==> config.mk <==
export PLATFORM = asap7
export DESIGN_NAME = hci_core_sink_nd_flat
export DESIGN_NICKNAME = d
export VERILOG_FILES = /design/src/rtl/hci_core_sink_nd_pkg.sv /design/src/rtl/hci_core_sink_nd_if.sv /design/src/rtl/hci_core_sink_nd_addrgen.sv /design/src/rtl/hci_core_sink_nd.sv /design/src/flat_wrapper.sv
export SDC_FILE = /design/constraint.sdc
export NUM_CORES = 1
export LEC_CHECK = 0
export BUFFER_PORTS_ARGS = -buffer_cell BUFx2_ASAP7_75t_R
export CAP_MARGIN = 20
export CORE_MARGIN = 2
export CORE_UTILIZATION = 40
export CORNER = BC
export CTS_BUF_LIST = BUFx4_ASAP7_75t_R BUFx8_ASAP7_75t_R
export CTS_CLUSTER_SIZE = 24
export DETAILED_ROUTE_END_ITERATION = 10
export GPL_TIMING_DRIVEN = 0
export PLACE_DENSITY = 0.74
export SLEW_MARGIN = 15
export SYNTH_ARGS = -nofsm -noshare
export SYNTH_HDL_FRONTEND = slang
export SYNTH_HIERARCHICAL = 1
export SYNTH_MINIMUM_KEEP_SIZE = 0
export SYNTH_SLANG_ARGS = --single-unit
==> constraint.sdc <==
# times in ps, capacitances in fF
create_clock -name clk_i -period 441 [get_ports clk_i]
set_input_delay 44.1 -clock clk_i [delete_from_list [all_inputs] [get_ports clk_i]]
set_output_delay 44.1 -clock clk_i [all_outputs]
set_load 5 [all_outputs]
==> src/rtl/hci_core_sink_nd_pkg.sv <==
// Shared types for the N-D HCI store streamer: FSM states, control and status bundles.
package hci_core_sink_nd_pkg;

  localparam int unsigned HCI_SND_ADDR_W  = 32;
  localparam int unsigned HCI_SND_LEN_W   = 16;
  localparam int unsigned HCI_SND_STALL_W = 16;
  localparam int unsigned HCI_BOFFS_W     = 16;

  typedef enum logic [1:0] {
    IDLE,
    WORKING,
    DONE
  } hci_sink_nd_state_t;

  typedef struct packed {
    logic                      req_start;
    logic                      abort;
    logic [HCI_SND_ADDR_W-1:0] base_addr;
    logic [HCI_SND_LEN_W-1:0]  tot_len;
    logic [HCI_SND_LEN_W-1:0]  d0_len;
    logic [HCI_SND_ADDR_W-1:0] d0_stride;
    logic [HCI_SND_ADDR_W-1:0] d1_stride;
  } hci_sink_nd_ctrl_t;

  typedef struct packed {
    logic                       ready_start;
    logic                       busy;
    logic                       done;
    logic                       aborted;
    logic [HCI_SND_LEN_W-1:0]   issued_cnt;
    logic [HCI_SND_STALL_W-1:0] stall_cnt;
  } hci_sink_nd_flags_t;

endpackage

==> src/rtl/hci_core_sink_nd_if.sv <==
// TCDM master port and hwpe data stream bundles used by the N-D store streamer.
interface hci_core_intf
  import hci_core_sink_nd_pkg::*;
#(
  parameter int unsigned DW = 32,
  parameter int unsigned AW = 32
) ();
  logic                   req;
  logic                   gnt;
  logic [AW-1:0]          add;
  logic                   wen;
  logic [DW-1:0]          data;
  logic [DW/8-1:0]        be;
  logic [HCI_BOFFS_W-1:0] boffs;
  logic                   lrdy;

  modport master (output req, add, wen, data, be, boffs, lrdy, input gnt);
  modport slave  (input req, add, wen, data, be, boffs, lrdy, output gnt);
endinterface

interface hwpe_stream_intf_stream #(
  parameter int unsigned DW = 32
) ();
  logic            valid;
  logic            ready;
  logic [DW-1:0]   data;
  logic [DW/8-1:0] strb;

  modport source (output valid, data, strb, input ready);
  modport sink   (input valid, data, strb, output ready);
endinterface

==> src/rtl/hci_core_sink_nd_addrgen.sv <==
// Incremental 2-D address generator: cur = base + i0*d0_stride + i1*d1_stride, adders only.
module hci_sink_nd_addrgen #(
  parameter int unsigned AW = 32,
  parameter int unsigned LW = 16
) (
  input  logic          clk_i,
  input  logic          rst_ni,
  input  logic          clear_i,
  input  logic          start_i,
  input  logic          step_i,
  input  logic [AW-1:0] base_i,
  input  logic [AW-1:0] d0_stride_i,
  input  logic [AW-1:0] d1_stride_i,
  input  logic [LW-1:0] d0_len_i,
  output logic [AW-1:0] cur_addr_o
);

  logic [LW-1:0] i0_q, i0_d, i1_q, i1_d;
  logic [AW-1:0] line_q, line_d, cur_q, cur_d;

  // line_q tracks base + i1*d1_stride so an outer wrap restarts from the row origin
  always_comb begin
    i0_d   = i0_q;
    i1_d   = i1_q;
    line_d = line_q;
    cur_d  = cur_q;
    if (start_i) begin
      i0_d   = '0;
      i1_d   = '0;
      line_d = base_i;
      cur_d  = base_i;
    end else if (step_i) begin
      if ((d0_len_i != '0) && (i0_q == d0_len_i - LW'(1))) begin
        i0_d   = '0;
        i1_d   = i1_q + LW'(1);
        line_d = line_q + d1_stride_i;
        cur_d  = line_q + d1_stride_i;
      end else begin
        i0_d  = i0_q + LW'(1);
        cur_d = cur_q + d0_stride_i;
      end
    end
  end

  always_ff @(posedge clk_i) begin
    if (!rst_ni || clear_i) begin
      i0_q   <= '0;
      i1_q   <= '0;
      line_q <= '0;
      cur_q  <= '0;
    end else begin
      i0_q   <= i0_d;
      i1_q   <= i1_d;
      line_q <= line_d;
      cur_q  <= cur_d;
    end
  end

  assign cur_addr_o = cur_q;

endmodule

==> src/rtl/hci_core_sink_nd.sv <==
// HWPE store streamer: writes an incoming data stream to TCDM along a 2-D address pattern.
module hci_core_sink_nd
  import hci_core_sink_nd_pkg::*;
#(
  parameter int unsigned DATA_WIDTH      = 32,
  parameter int unsigned ADDR_WIDTH      = HCI_SND_ADDR_W,
  parameter int unsigned LEN_WIDTH       = HCI_SND_LEN_W,
  parameter int unsigned STALL_CNT_WIDTH = HCI_SND_STALL_W
) (
  input  logic                   clk_i,
  input  logic                   rst_ni,
  input  logic                   clear_i,
  hci_core_intf.master           tcdm,
  hwpe_stream_intf_stream.sink   stream,
  input  hci_sink_nd_ctrl_t      ctrl_i,
  output hci_sink_nd_flags_t     flags_o
);

  localparam int unsigned OFFS_W = $clog2(DATA_WIDTH / 8);
  localparam logic [ADDR_WIDTH-1:0] ADD_MASK = {ADDR_WIDTH{1'b1}} << OFFS_W;

  hci_sink_nd_state_t         state_q, state_d;
  logic [LEN_WIDTH-1:0]       tot_len_q, tot_len_d, d0_len_q, d0_len_d;
  logic [LEN_WIDTH-1:0]       issued_q, issued_d;
  logic [ADDR_WIDTH-1:0]      d0_stride_q, d0_stride_d, d1_stride_q, d1_stride_d;
  logic [STALL_CNT_WIDTH-1:0] stall_q, stall_d;
  logic                       aborted_q, aborted_d;
  logic                       start, beat, active, req, rdy;
  logic [ADDR_WIDTH-1:0]      cur_addr;

  always_comb begin
    state_d     = state_q;
    tot_len_d   = tot_len_q;
    d0_len_d    = d0_len_q;
    d0_stride_d = d0_stride_q;
    d1_stride_d = d1_stride_q;
    issued_d    = issued_q;
    stall_d     = stall_q;
    aborted_d   = 1'b0;
    start       = 1'b0;
    beat        = 1'b0;
    req         = 1'b0;
    rdy         = 1'b0;
    active      = issued_q < tot_len_q;
    unique case (state_q)
      IDLE: begin
        if (ctrl_i.req_start) begin
          start       = 1'b1;
          tot_len_d   = ctrl_i.tot_len[LEN_WIDTH-1:0];
          d0_len_d    = ctrl_i.d0_len[LEN_WIDTH-1:0];
          d0_stride_d = ctrl_i.d0_stride[ADDR_WIDTH-1:0];
          d1_stride_d = ctrl_i.d1_stride[ADDR_WIDTH-1:0];
          issued_d    = '0;
          stall_d     = '0;
          state_d     = WORKING;
        end
      end
      WORKING: begin
        req      = stream.valid & active;
        rdy      = tcdm.gnt & active;
        beat     = req & tcdm.gnt;
        issued_d = issued_q + LEN_WIDTH'(beat);
        if (req && !tcdm.gnt && (stall_q != '1)) begin
          stall_d = stall_q + STALL_CNT_WIDTH'(1);
        end
        // a beat granted alongside abort is still counted; abort only wins the FSM
        if (ctrl_i.abort) begin
          aborted_d = 1'b1;
          state_d   = IDLE;
        end else if (issued_d >= tot_len_q) begin
          state_d = DONE;
        end
      end
      DONE:    state_d = IDLE;
      default: state_d = IDLE;
    endcase
  end

  always_ff @(posedge clk_i) begin
    if (!rst_ni || clear_i) begin
      state_q     <= IDLE;
      tot_len_q   <= '0;
      d0_len_q    <= '0;
      d0_stride_q <= '0;
      d1_stride_q <= '0;
      issued_q    <= '0;
      stall_q     <= '0;
      aborted_q   <= 1'b0;
    end else begin
      state_q     <= state_d;
      tot_len_q   <= tot_len_d;
      d0_len_q    <= d0_len_d;
      d0_stride_q <= d0_stride_d;
      d1_stride_q <= d1_stride_d;
      issued_q    <= issued_d;
      stall_q     <= stall_d;
      aborted_q   <= aborted_d;
    end
  end

  // base is taken straight from ctrl_i: it is only sampled in the start cycle
  hci_sink_nd_addrgen #(
    .AW (ADDR_WIDTH),
    .LW (LEN_WIDTH)
  ) i_addrgen (
    .clk_i       (clk_i),
    .rst_ni      (rst_ni),
    .clear_i     (clear_i),
    .start_i     (start),
    .step_i      (beat),
    .base_i      (ctrl_i.base_addr[ADDR_WIDTH-1:0]),
    .d0_stride_i (d0_stride_q),
    .d1_stride_i (d1_stride_q),
    .d0_len_i    (d0_len_q),
    .cur_addr_o  (cur_addr)
  );

  assign tcdm.req     = req;
  assign tcdm.add     = cur_addr & ADD_MASK;
  assign tcdm.wen     = 1'b0;
  assign tcdm.data    = stream.data;
  assign tcdm.be      = stream.strb;
  assign tcdm.boffs   = '0;
  assign tcdm.lrdy    = 1'b1;
  assign stream.ready = rdy;

  always_comb begin
    flags_o             = '0;
    flags_o.ready_start = (state_q == IDLE);
    flags_o.busy        = (state_q == WORKING);
    flags_o.done        = (state_q == DONE);
    flags_o.aborted     = aborted_q;
    flags_o.issued_cnt  = HCI_SND_LEN_W'(issued_q);
    flags_o.stall_cnt   = HCI_SND_STALL_W'(stall_q);
  end

endmodule

==> src/flat_wrapper.sv <==
// flat-port wrapper written by rule: the top's interface ports become plain ports
module hci_core_sink_nd_flat import hci_core_sink_nd_pkg::*;
#(
  parameter int unsigned DATA_WIDTH      = 32,
  parameter int unsigned ADDR_WIDTH      = HCI_SND_ADDR_W,
  parameter int unsigned LEN_WIDTH       = HCI_SND_LEN_W,
  parameter int unsigned STALL_CNT_WIDTH = HCI_SND_STALL_W
)
  (clk_i, rst_ni, clear_i, ctrl_i, flags_o, tcdm_req, tcdm_add, tcdm_wen, tcdm_data, tcdm_be, tcdm_boffs, tcdm_lrdy, tcdm_gnt, stream_valid, stream_data, stream_strb, stream_ready);
  hci_core_intf #(.DW(32), .AW(32)) tcdm_i ();
  hwpe_stream_intf_stream #(.DW(32)) stream_i ();
  input  logic clk_i;
  input  logic rst_ni;
  input  logic clear_i;
  input  hci_sink_nd_ctrl_t ctrl_i;
  output hci_sink_nd_flags_t flags_o;
  output wire logic [$bits(tcdm_i.req)-1:0] tcdm_req;
  output wire logic [$bits(tcdm_i.add)-1:0] tcdm_add;
  output wire logic [$bits(tcdm_i.wen)-1:0] tcdm_wen;
  output wire logic [$bits(tcdm_i.data)-1:0] tcdm_data;
  output wire logic [$bits(tcdm_i.be)-1:0] tcdm_be;
  output wire logic [$bits(tcdm_i.boffs)-1:0] tcdm_boffs;
  output wire logic [$bits(tcdm_i.lrdy)-1:0] tcdm_lrdy;
  input wire logic [$bits(tcdm_i.gnt)-1:0] tcdm_gnt;
  input wire logic [$bits(stream_i.valid)-1:0] stream_valid;
  input wire logic [$bits(stream_i.data)-1:0] stream_data;
  input wire logic [$bits(stream_i.strb)-1:0] stream_strb;
  output wire logic [$bits(stream_i.ready)-1:0] stream_ready;
  assign tcdm_req = tcdm_i.req;
  assign tcdm_add = tcdm_i.add;
  assign tcdm_wen = tcdm_i.wen;
  assign tcdm_data = tcdm_i.data;
  assign tcdm_be = tcdm_i.be;
  assign tcdm_boffs = tcdm_i.boffs;
  assign tcdm_lrdy = tcdm_i.lrdy;
  assign tcdm_i.gnt = tcdm_gnt;
  assign stream_i.valid = stream_valid;
  assign stream_i.data = stream_data;
  assign stream_i.strb = stream_strb;
  assign stream_ready = stream_i.ready;
  hci_core_sink_nd #(.DATA_WIDTH(DATA_WIDTH), .ADDR_WIDTH(ADDR_WIDTH), .LEN_WIDTH(LEN_WIDTH), .STALL_CNT_WIDTH(STALL_CNT_WIDTH)) u_core (.clk_i(clk_i), .rst_ni(rst_ni), .clear_i(clear_i), .tcdm(tcdm_i), .stream(stream_i), .ctrl_i(ctrl_i), .flags_o(flags_o));
endmodule
### Word-level counts from Yosys, hierarchy flattened

Cells that the tools add are included.
Widths: inputs -> output; s select.

| word-level totals | value |
|---|---|
| input bits | 171 |
| output and inout bits | 124 |
| word-level logic and storage cells | 69 |
| flip-flop bits (word level) | 211 |

| cells by class | value |
|---|---|
| bitwise operators | 4 |
| order comparisons | 2 |
| equal/unequal tests | 7 |
| muxes and demuxes | 21 |
| add/sub/neg operators | 6 |
| reduce and logical (&&, ||, !) cells | 18 |

Operator list:

| operator | count |
|---|---|
| $mux 32 | 6 |
| $add 32x32->32 | 2 |
| $pmux 16 s2 | 2 |
| $mux 16 | 3 |
| $add 16x1->16 const B | 2 |
| $add 16x1->16 | 1 |
| $eq 16x16->1 | 1 |
| $ge 16x16->1 | 1 |
| $lt 16x16->1 | 1 |
| $ne 16x16->1 const B | 1 |
| $reduce_bool 16->1 | 1 |
| $sub 16x1->16 const B | 1 |
| $reduce_and 2->1 | 4 |
| $mux 1 | 6 |
| $mux 2 | 3 |
| $reduce_bool 2->1 | 3 |
| $pmux 2 s2 | 1 |
| $reduce_or 2->1 | 2 |
| $and 1x1->1 | 3 |
| $logic_and 1x1->1 | 3 |
| $ne 3x2->1 const B | 1 |
| $reduce_and 3->1 | 1 |
| $eq 2x1->1 const B | 1 |
| $eq 2x2->1 const B | 1 |
| 6 further kinds | 7 |

### Depth between registers and ports, before layout

Gate-level depths: netlist of run 1.

| logic depth | value |
|---|---|
| word-level depth | 8 |
| mapped depth | 18 |
| depth with buffers taken out | 17 |

### By module

Netlist of run 1, hierarchy kept.

Modules (own cells, without submodules):

| module | sequential area each (µm²) | cells an instance | area an instance (µm²) | instances |
|---|---|---|---|---|
| hci_sink_nd_addrgen | 23.328 | 1083 | 131.410 | 1 |
| hci_core_sink_nd | 38.200 | 821 | 100.223 | 1 |

### Worst setup path after synthesis of run 1

OpenSTA, ideal clock, no wires.

| timing | value |
|---|---|
| path kind | reg-to-reg |
| start point | reg u_core.issued_q[12] |
| end point | reg u_core.i_addrgen.i0_q[15] |
| cell stages (with the launch flop) | 18 |
| required time | 425.8 ps |
| period minus slack after synthesis | 491.9 ps |
| arrival time | 476.7 ps |
| library setup time | 15.2 ps |
| path buffers | 0 |
| slack | -50.9 ps |
| cells stage by stage | DFFHQNx1 > INVx1 > OA211x2 > OA21x2 > OA21x2 > AO211x2 > OR3x1 > NOR2x1 > INVx3 > OR5x1 > OR3x1 > OR2x2 > OR3x1 > OR3x1 > OR3x1 > OR3x1 > NAND2x1 > AND3x2 |

| on the way | value |
|---|---|
| longest elaborated chain between the ends | 4 |

RTL lines:

| element | RTL line | source |
|---|---|---|
| start, declared | hci_core_sink_nd.sv:24 | `logic [LEN_WIDTH-1:0] issued_q, issued_d;` |
| start signal, assigned | hci_core_sink_nd.sv:95 | `issued_q <= issued_d;` |
| $lt 16x16->1 | hci_core_sink_nd.sv:44 | `active = issued_q < tot_len_q;` |
| $and 1x1->1 | hci_core_sink_nd.sv:59 | `req = stream.valid & active;` |
| $and 1x1->1 | hci_core_sink_nd.sv:61 | `beat = req & tcdm.gnt;` |
| $mux 1 | hci_core_sink_nd.sv:45 | `unique case (state_q)` |
| via u_core.beat | hci_core_sink_nd.sv:28 | `logic start, beat, active, req, rdy;` |
| end signal, assigned | hci_core_sink_nd_addrgen.sv:52 | `i0_q <= i0_d;` |
| end, declared | hci_core_sink_nd_addrgen.sv:18 | `logic [LW-1:0] i0_q, i0_d, i1_q, i1_d;` |

The timed path passes the listed nets, and every way through them passes these cells.
A chain may end at the register's enable or synchronous reset.

### Worst setup path after layout of run 1

| timing | value |
|---|---|
| start point | reg u_core.issued_q[6] |
| end point | reg u_core.i_addrgen.i0_q[15] |

Same word-level chain as after synthesis.

==> results.toml, run 1 <==
[floorplanning]
start_util = 0.407
rows = 88
die_area_sq_um = 788
io_pins = 295
die_w_microns = 28.1
fp.dieH_microns = 28.1
core_area_sq_um = 570

[status]
outcome = "complete, but fails checks"
violations = "setup timing"

[min_path]
hp-class = "in -> reg"
hold_path.startpoint = "ctrl_i[95]"
min_path_cells = 2
min_delay_worst_endpoint = "u_core/tot_len_q[15]"

[pwr]
ir_drop_uv = 2150
total_leakage_power_nw = 197
finalPower_mw = 1.96
power_density_nw_per_um2 = 7200

[routing]
ant_nets = 0
dr_wl_m3_mm = 3.13
wl_per_cell_microns = 2.64
drc = 0
first_iter_violations = 396
wl_m2_mm = 2.51
viasPerCell = 7.70
routed-wl-m4_microns = 634
drt_wl_total_mm = 6.63
via_count = 19300
first_pass_iters = 4

[worst_setup_path]
cpLargestDelayFamily = "simple AND/OR/NAND/NOR gates"
crit_fanout = 4
critPathBufInv = 2
arrival_ps = 503
slowest_delay_ps = 42
end_kind = "register"
reg2reg_slack_ps = -5
worstPathCellList = "BUFx6f -> XNOR2x2 -> OA211x2 -> AO221x1 -> AO211x2 -> OR3x2 -> NOR2x2 -> INVx4 -> OR5x1 -> OR3x2 -> OR2x2 -> OR3x2 -> OR3x2 -> OR3x1 -> OR3x1 -> NAND2x1 -> AND3x2"
worstPathRequired_ps = 498
timing.critical_path.mode_cell = "OR3x2"
slowest_stage = "OR5x1"
reg2reg_from = "u_core/issued_q[6]"
r2r_cells = 17
reg2reg_to = "u_core/i_addrgen/i0_q[15]"
path_class = "reg -> reg"
start_kind = "register"

[yosys]
synth_ff_type = "DFFHQNx1"
netlist_top_cells_area = "DFFHQNx1 27%, XNOR2x2 8.0%, OA211x2 7.8%"
synth.top_cell.area_share = 0.266
yosysSeqAreaShare = 0.266
netlist_area_sq_um = 232
ys_types = 58
ys_warn_count = 34
synth_seq_cells = 211
synth_area_leader_cell = "DFFHQNx1"
avgSynthCellArea_sq_um = 0.122
syn_inst = 1904
synthArstFlopShare = 0

[global_route]
grt_max_degree = 14
grt_pass1_vias = 17500
grt_first_pass_wirelength_mm = 9.74
grt_usage = 0.0959
overflow = 0

[job]
drv_cap = 0

[final_layout]
layout_commonest_cell = "BUFx2"
syn2layout_area_growth_pct = 17.7
nNetsFinal = 2488
drive_gt1_frac = 0.559
n_antenna_cell = 0
stdcell_area_sq_um = 273
fin_util = 0.479
most-common-layout-cells = "463 x BUFx2, 224 x INVx1, 207 x DFFHQNx1"

[timing]
holdWs_ps = 3.89
fin_crit_sh = 1.01
fmax_ghz = 2.24
worst_pin_slew_ps = 99.4
rsz0062_at_grt = "yes"
setup_viol = 2
fin_ws_ps = -4.87
slew_headroom = 0.689
layout_min_cycle_time_ps = 446
clock_skew_ps = 4.64
hold_viol = 0
maxSlewViolCount = 0

[cts]
path_clk_slew_ps = 12
h-tree-depth = 1
clk_latency_ps = 66
clock_path_buffers = 3
cts_buffers = 27
clock_sinks = 211
cts-root-buf = "BUFx8"
cts_tree = "done"

[placement]
placed_area_sq_um = 255
dp_hpwl_mm = 5.33
port-buffer-count = 237
place_congestion = 0.608
flip-flops by register name, indices dropped and copies added (netlist names):
name	cells
u_core/aborted_q	1
u_core/d0_len_q	16
u_core/d0_stride_q	32
u_core/d1_stride_q	32
u_core/i_addrgen/cur_addr_o	32
u_core/i_addrgen/i0_q	16
u_core/i_addrgen/line_q	32
u_core/issued_q	16
u_core/stall_q	16
u_core/state_q	2
u_core/tot_len_q	16
through the flow:
| stage | std cells | TNS, ps | worst slack, ps |
|---|---|---|---|
| 3_3_place_gp | 2335 | -209 | -66.2 |
| 2_1_floorplan | 1922 | -52.3 | -27.1 |
| 5_1_grt | 2512 | -20.7 | -11.1 |
| 4_1_cts | 2503 | -1.04 | -1.04 |
| 3_5_place_dp | 2335 | -225 | -71.0 |
| 6_report | 2512 | -5.81 | -4.87 |
power breakdown:
part	switching, mW	total, mW	internal [mW]
Clock	0.294	0.699	0.405
Combinational	0.246	0.493	0.246
Sequential	0.0160	0.771	0.755
Total	0.556	1.96	1.41
routing by layer:
metal	vias up	global-route usage	share of wire
M7	-	0	0
M6	0	0	0
M5	4	0.0312	0.054
M4	245	0.0290	0.096
M3	1286	0.194	0.47
M2	10400	0.212	0.38
M1	7367	-	-
kinds of logic after synthesis:
group | Yosys count | share of synthesized area
and+or+nand+nor | 583 | 0.237
AOI/OAI and AO/OA | 540 | 0.276
buffers and inverters | 378 | 0.0920
DFF | 211 | 0.266
xor gates and xnor gates | 162 | 0.113
adders and majority gates | 28 | 0.0165
other | 2 | 0.000378
cell usage after synthesis, types with 6 or more instances:
cell type,count
AND2x2,114
NAND2x1,89
AO32x1,29
AO221x1,19
OR4x1,25
XOR2x2,39
NOR2x1,27
OR2x2,133
AO31x2,7
XNOR2x1,8
OAI21x1,42
AO211x2,7
AO21x1,101
AND4x1,35
OR3x1,52
DFFHQNx1,211
XNOR2x2,115
BUFx6f,6
AO22x1,28
BUFx2,128
AOI211x1,12
AOI21x1,20
AND3x4,11
OA21x2,86
OA211x2,155
NAND3x1,6
AND3x1,63
MAJx2,26
INVx1,231
OR5x1,9
BUFx3,8
OA31x2,6
what timing repair did:
action,in CTS,in global routing
endpoints found under the hold margin,97,2
setup endpoints to repair,5,2
setup buffers,21,7
pin swaps,13,12
hold buffers,97,2
resized for setup,5,4
worst max-delay path by stage:
stage | start | endpoint | slack, ps | depth (start not counted)
6_report | u_core/issued_q[6] | u_core/i_addrgen/i0_q[15] | -5 | 17
5_1_grt | u_core/issued_q[7] | u_core/i_addrgen/i0_q[15] | -11 | 17
4_1_cts | u_core/issued_q[7] | u_core/i_addrgen/i0_q[15] | -1 | 17
3_5_place_dp | u_core/issued_q[11] | u_core/i_addrgen/i0_q[15] | -71 | 17
3_3_place_gp | u_core/issued_q[11] | u_core/i_addrgen/i0_q[15] | -66 | 17
2_1_floorplan | u_core/issued_q[6] | u_core/i_addrgen/i0_q[15] | -27 | 17
layout make-up:
| class | count | area (sq um) |
|---|---|---|
| Tap cell | 176 | 5.13 |
| Sequential cell | 211 | 61.6 |
| Inverter | 236 | 10.6 |
| Clock inverter | 10 | 0.627 |
| Multi-Input combinational cell | 1313 | 149 |
| Timing Repair Buffer | 364 | 27.1 |
| Buffer | 142 | 11.0 |
| Fill cell | 2775 | 297 |
| Clock buffer | 40 | 6.85 |
| Tie cell | 20 | 0.875 |
worst register-to-register path, stage by stage (launching register included):
cell	delay (ps)
DFFHQNx1	39
BUFx6f	16
XNOR2x2	27
OA211x2	27
AO221x1	26
AO211x2	21
OR3x2	28
NOR2x2	16
INVx4	14
OR5x1	44
OR3x2	30
OR2x2	19
OR3x2	25
OR3x2	25
OR3x1	24
OR3x1	28
NAND2x1	11
AND3x2	21
Power figures use the tool's default switching activity.
==> run 2: changes to the inputs <==
--- a/config.mk
+++ b/config.mk
@@ -14,7 +14,7 @@
 export CTS_CLUSTER_SIZE = 24
 export DETAILED_ROUTE_END_ITERATION = 10
 export GPL_TIMING_DRIVEN = 0
-export PLACE_DENSITY = 0.74
+export PLACE_DENSITY = 0.71
 export SLEW_MARGIN = 15
 export SYNTH_ARGS = -nofsm -noshare
 export SYNTH_HDL_FRONTEND = slang
==> constraint.sdc (replaced) <==
# times in ps, capacitances in fF
create_clock -name clk_i -period 440 [get_ports clk_i]
set_input_delay 44 -clock clk_i [delete_from_list [all_inputs] [get_ports clk_i]]
set_output_delay 44 -clock clk_i [all_outputs]
set_load 5 [all_outputs]
==> results.toml, run 2 (same netlist as run 1, synthesis figures left out) <==
[status]
outcome = "complete, but fails checks"
violations = "setup timing"

[final_layout]
fin_util = 0.479
drive_gt1_frac = 0.559
n_antenna_cell = 0
syn2layout_area_growth_pct = 17.7
layout_commonest_cell = "BUFx2"
most-common-layout-cells = "464 x BUFx2, 224 x INVx1, 207 x DFFHQNx1"
nNetsFinal = 2488

[routing]
drt_wl_total_mm = 6.59
first_iter_violations = 402
ant_nets = 0
viasPerCell = 7.54
wl_per_cell_microns = 2.62
via_count = 19000
first_pass_iters = 5
drc = 0

[floorplanning]
core_area_sq_um = 570
die_w_microns = 28.1
rows = 88
die_area_sq_um = 788
fp.dieH_microns = 28.1
start_util = 0.407
io_pins = 295

[timing]
fin_crit_sh = 1.01
worst_pin_slew_ps = 99.1
clock_skew_ps = 4.61
fin_ws_ps = -3.04
fmax_ghz = 2.26
hold_viol = 0
setup_viol = 1
rsz0062_at_grt = "yes"
maxSlewViolCount = 0
holdWs_ps = 5.59
slew_headroom = 0.690
layout_min_cycle_time_ps = 443

[worst_setup_path]
end_kind = "register"
crit_fanout = 5
worstPathRequired_ps = 497
path_class = "reg -> reg"
arrival_ps = 500
start_kind = "register"

[placement]
place_congestion = 0.603
port-buffer-count = 237
dp_hpwl_mm = 5.32

[pwr]
total_leakage_power_nw = 197
ir_drop_uv = 1910
power_density_nw_per_um2 = 7230

[cts]
h-tree-depth = 1
clock_path_buffers = 3
clk_latency_ps = 66
path_clk_slew_ps = 13
cts_buffers = 29
clock_sinks = 211
cts-root-buf = "BUFx8"
cts_tree = "done"

[min_path]
hp-class = "in -> reg"

[global_route]
grt_first_pass_wirelength_mm = 9.74
grt_max_degree = 15
overflow = 0
grt_pass1_vias = 17500
grt_usage = 0.0956

[job]
drv_cap = 0
## run 2: cell count changes in the layout (fill, tap and decap cells not counted), sizes merged
cell / delta
BUF: -1
CKINVDC: +1
INV: +2
## run 2: layout make-up
| class | count | area (sq um) |
|---|---|---|
| Buffer | 142 | 11.0 |
| Clock buffer | 41 | 6.81 |
| Fill cell | 2889 | 297 |
| Sequential cell | 211 | 61.6 |
| Inverter | 236 | 10.6 |
| Clock inverter | 13 | 1.08 |
| Multi-Input combinational cell | 1313 | 149 |
| Timing Repair Buffer | 362 | 26.9 |
| Tap cell | 176 | 5.13 |
| Tie cell | 20 | 0.875 |
## run 2: where the power goes
part | internal (mW) | switching (mW)
clock | 0.405 | 0.299
combinational | 0.247 | 0.246
sequential | 0.757 | 0.0160
total | 1.41 | 0.561
## run 2: worst paths after layout
check	slack [ps]	cells after the start	endpoint	start
setup reg to reg	-3	17	u_core/i_addrgen/i0_q[15]	u_core/issued_q[11]
setup / recovery	-3	17	u_core/i_addrgen/i0_q[15]	u_core/issued_q[11]
hold reg to reg	37	1	u_core/i_addrgen/line_q[1]	u_core/i_addrgen/line_q[1]
hold / removal	6	3	u_core/i_addrgen/line_q[19]	ctrl_i[115]
## run 2: what timing repair did
item,in CTS,in global routing
endpoints found under the hold margin,100,0
pin swaps,13,10
cloned,0,0
resized for setup,7,1
setup buffers,22,3
hold buffers,100,0
endpoints found under the setup margin,5,3
## run 2: worst max-delay path, cell delays in order, from the launching register on
cell,delay [ps]
DFFHQNx2,48
XNOR2x2,30
AND2x2,15
AO32x1,22
AO21x2,20
AO211x2,18
OR3x2,28
NOR2x2,16
INVx4,10
OR5x1,40
OR3x2,28
OR2x2,18
OR3x2,24
OR3x2,25
OR3x2,26
OR3x1,26
NAND2x1,10
AND3x2,21
## run 2: stage by stage
step	power [mW]	TNS (ps)	cells	setup slack (ps)	area (sq um)
after global routing	2.02	-7.69	2514	-7.69	273
after global placement	1.26	-213	2335	-67.7	255
final	1.97	-3.04	2514	-3.04	273
after CTS	1.97	-1.69	2511	-1.69	272
after detailed placement	1.26	-233	2335	-71.4	255
after floorplan	1.17	-55.3	1922	-28.1	233
## run 2: per-layer routing
| layer | global-route usage | share of wire | wire [microns] | vias to the layer above |
|---|---|---|---|---|
| M1 | - | - | - | 7368 |
| M2 | 0.207 | 0.37 | 2450 | 10200 |
| M3 | 0.194 | 0.47 | 3110 | 1168 |
| M4 | 0.0347 | 0.10 | 683 | 240 |
| M5 | 0.0290 | 0.052 | 341 | 2 |
| M6 | 0 | 0 | 0 | 0 |
| M7 | 0 | 0 | 0 | - |
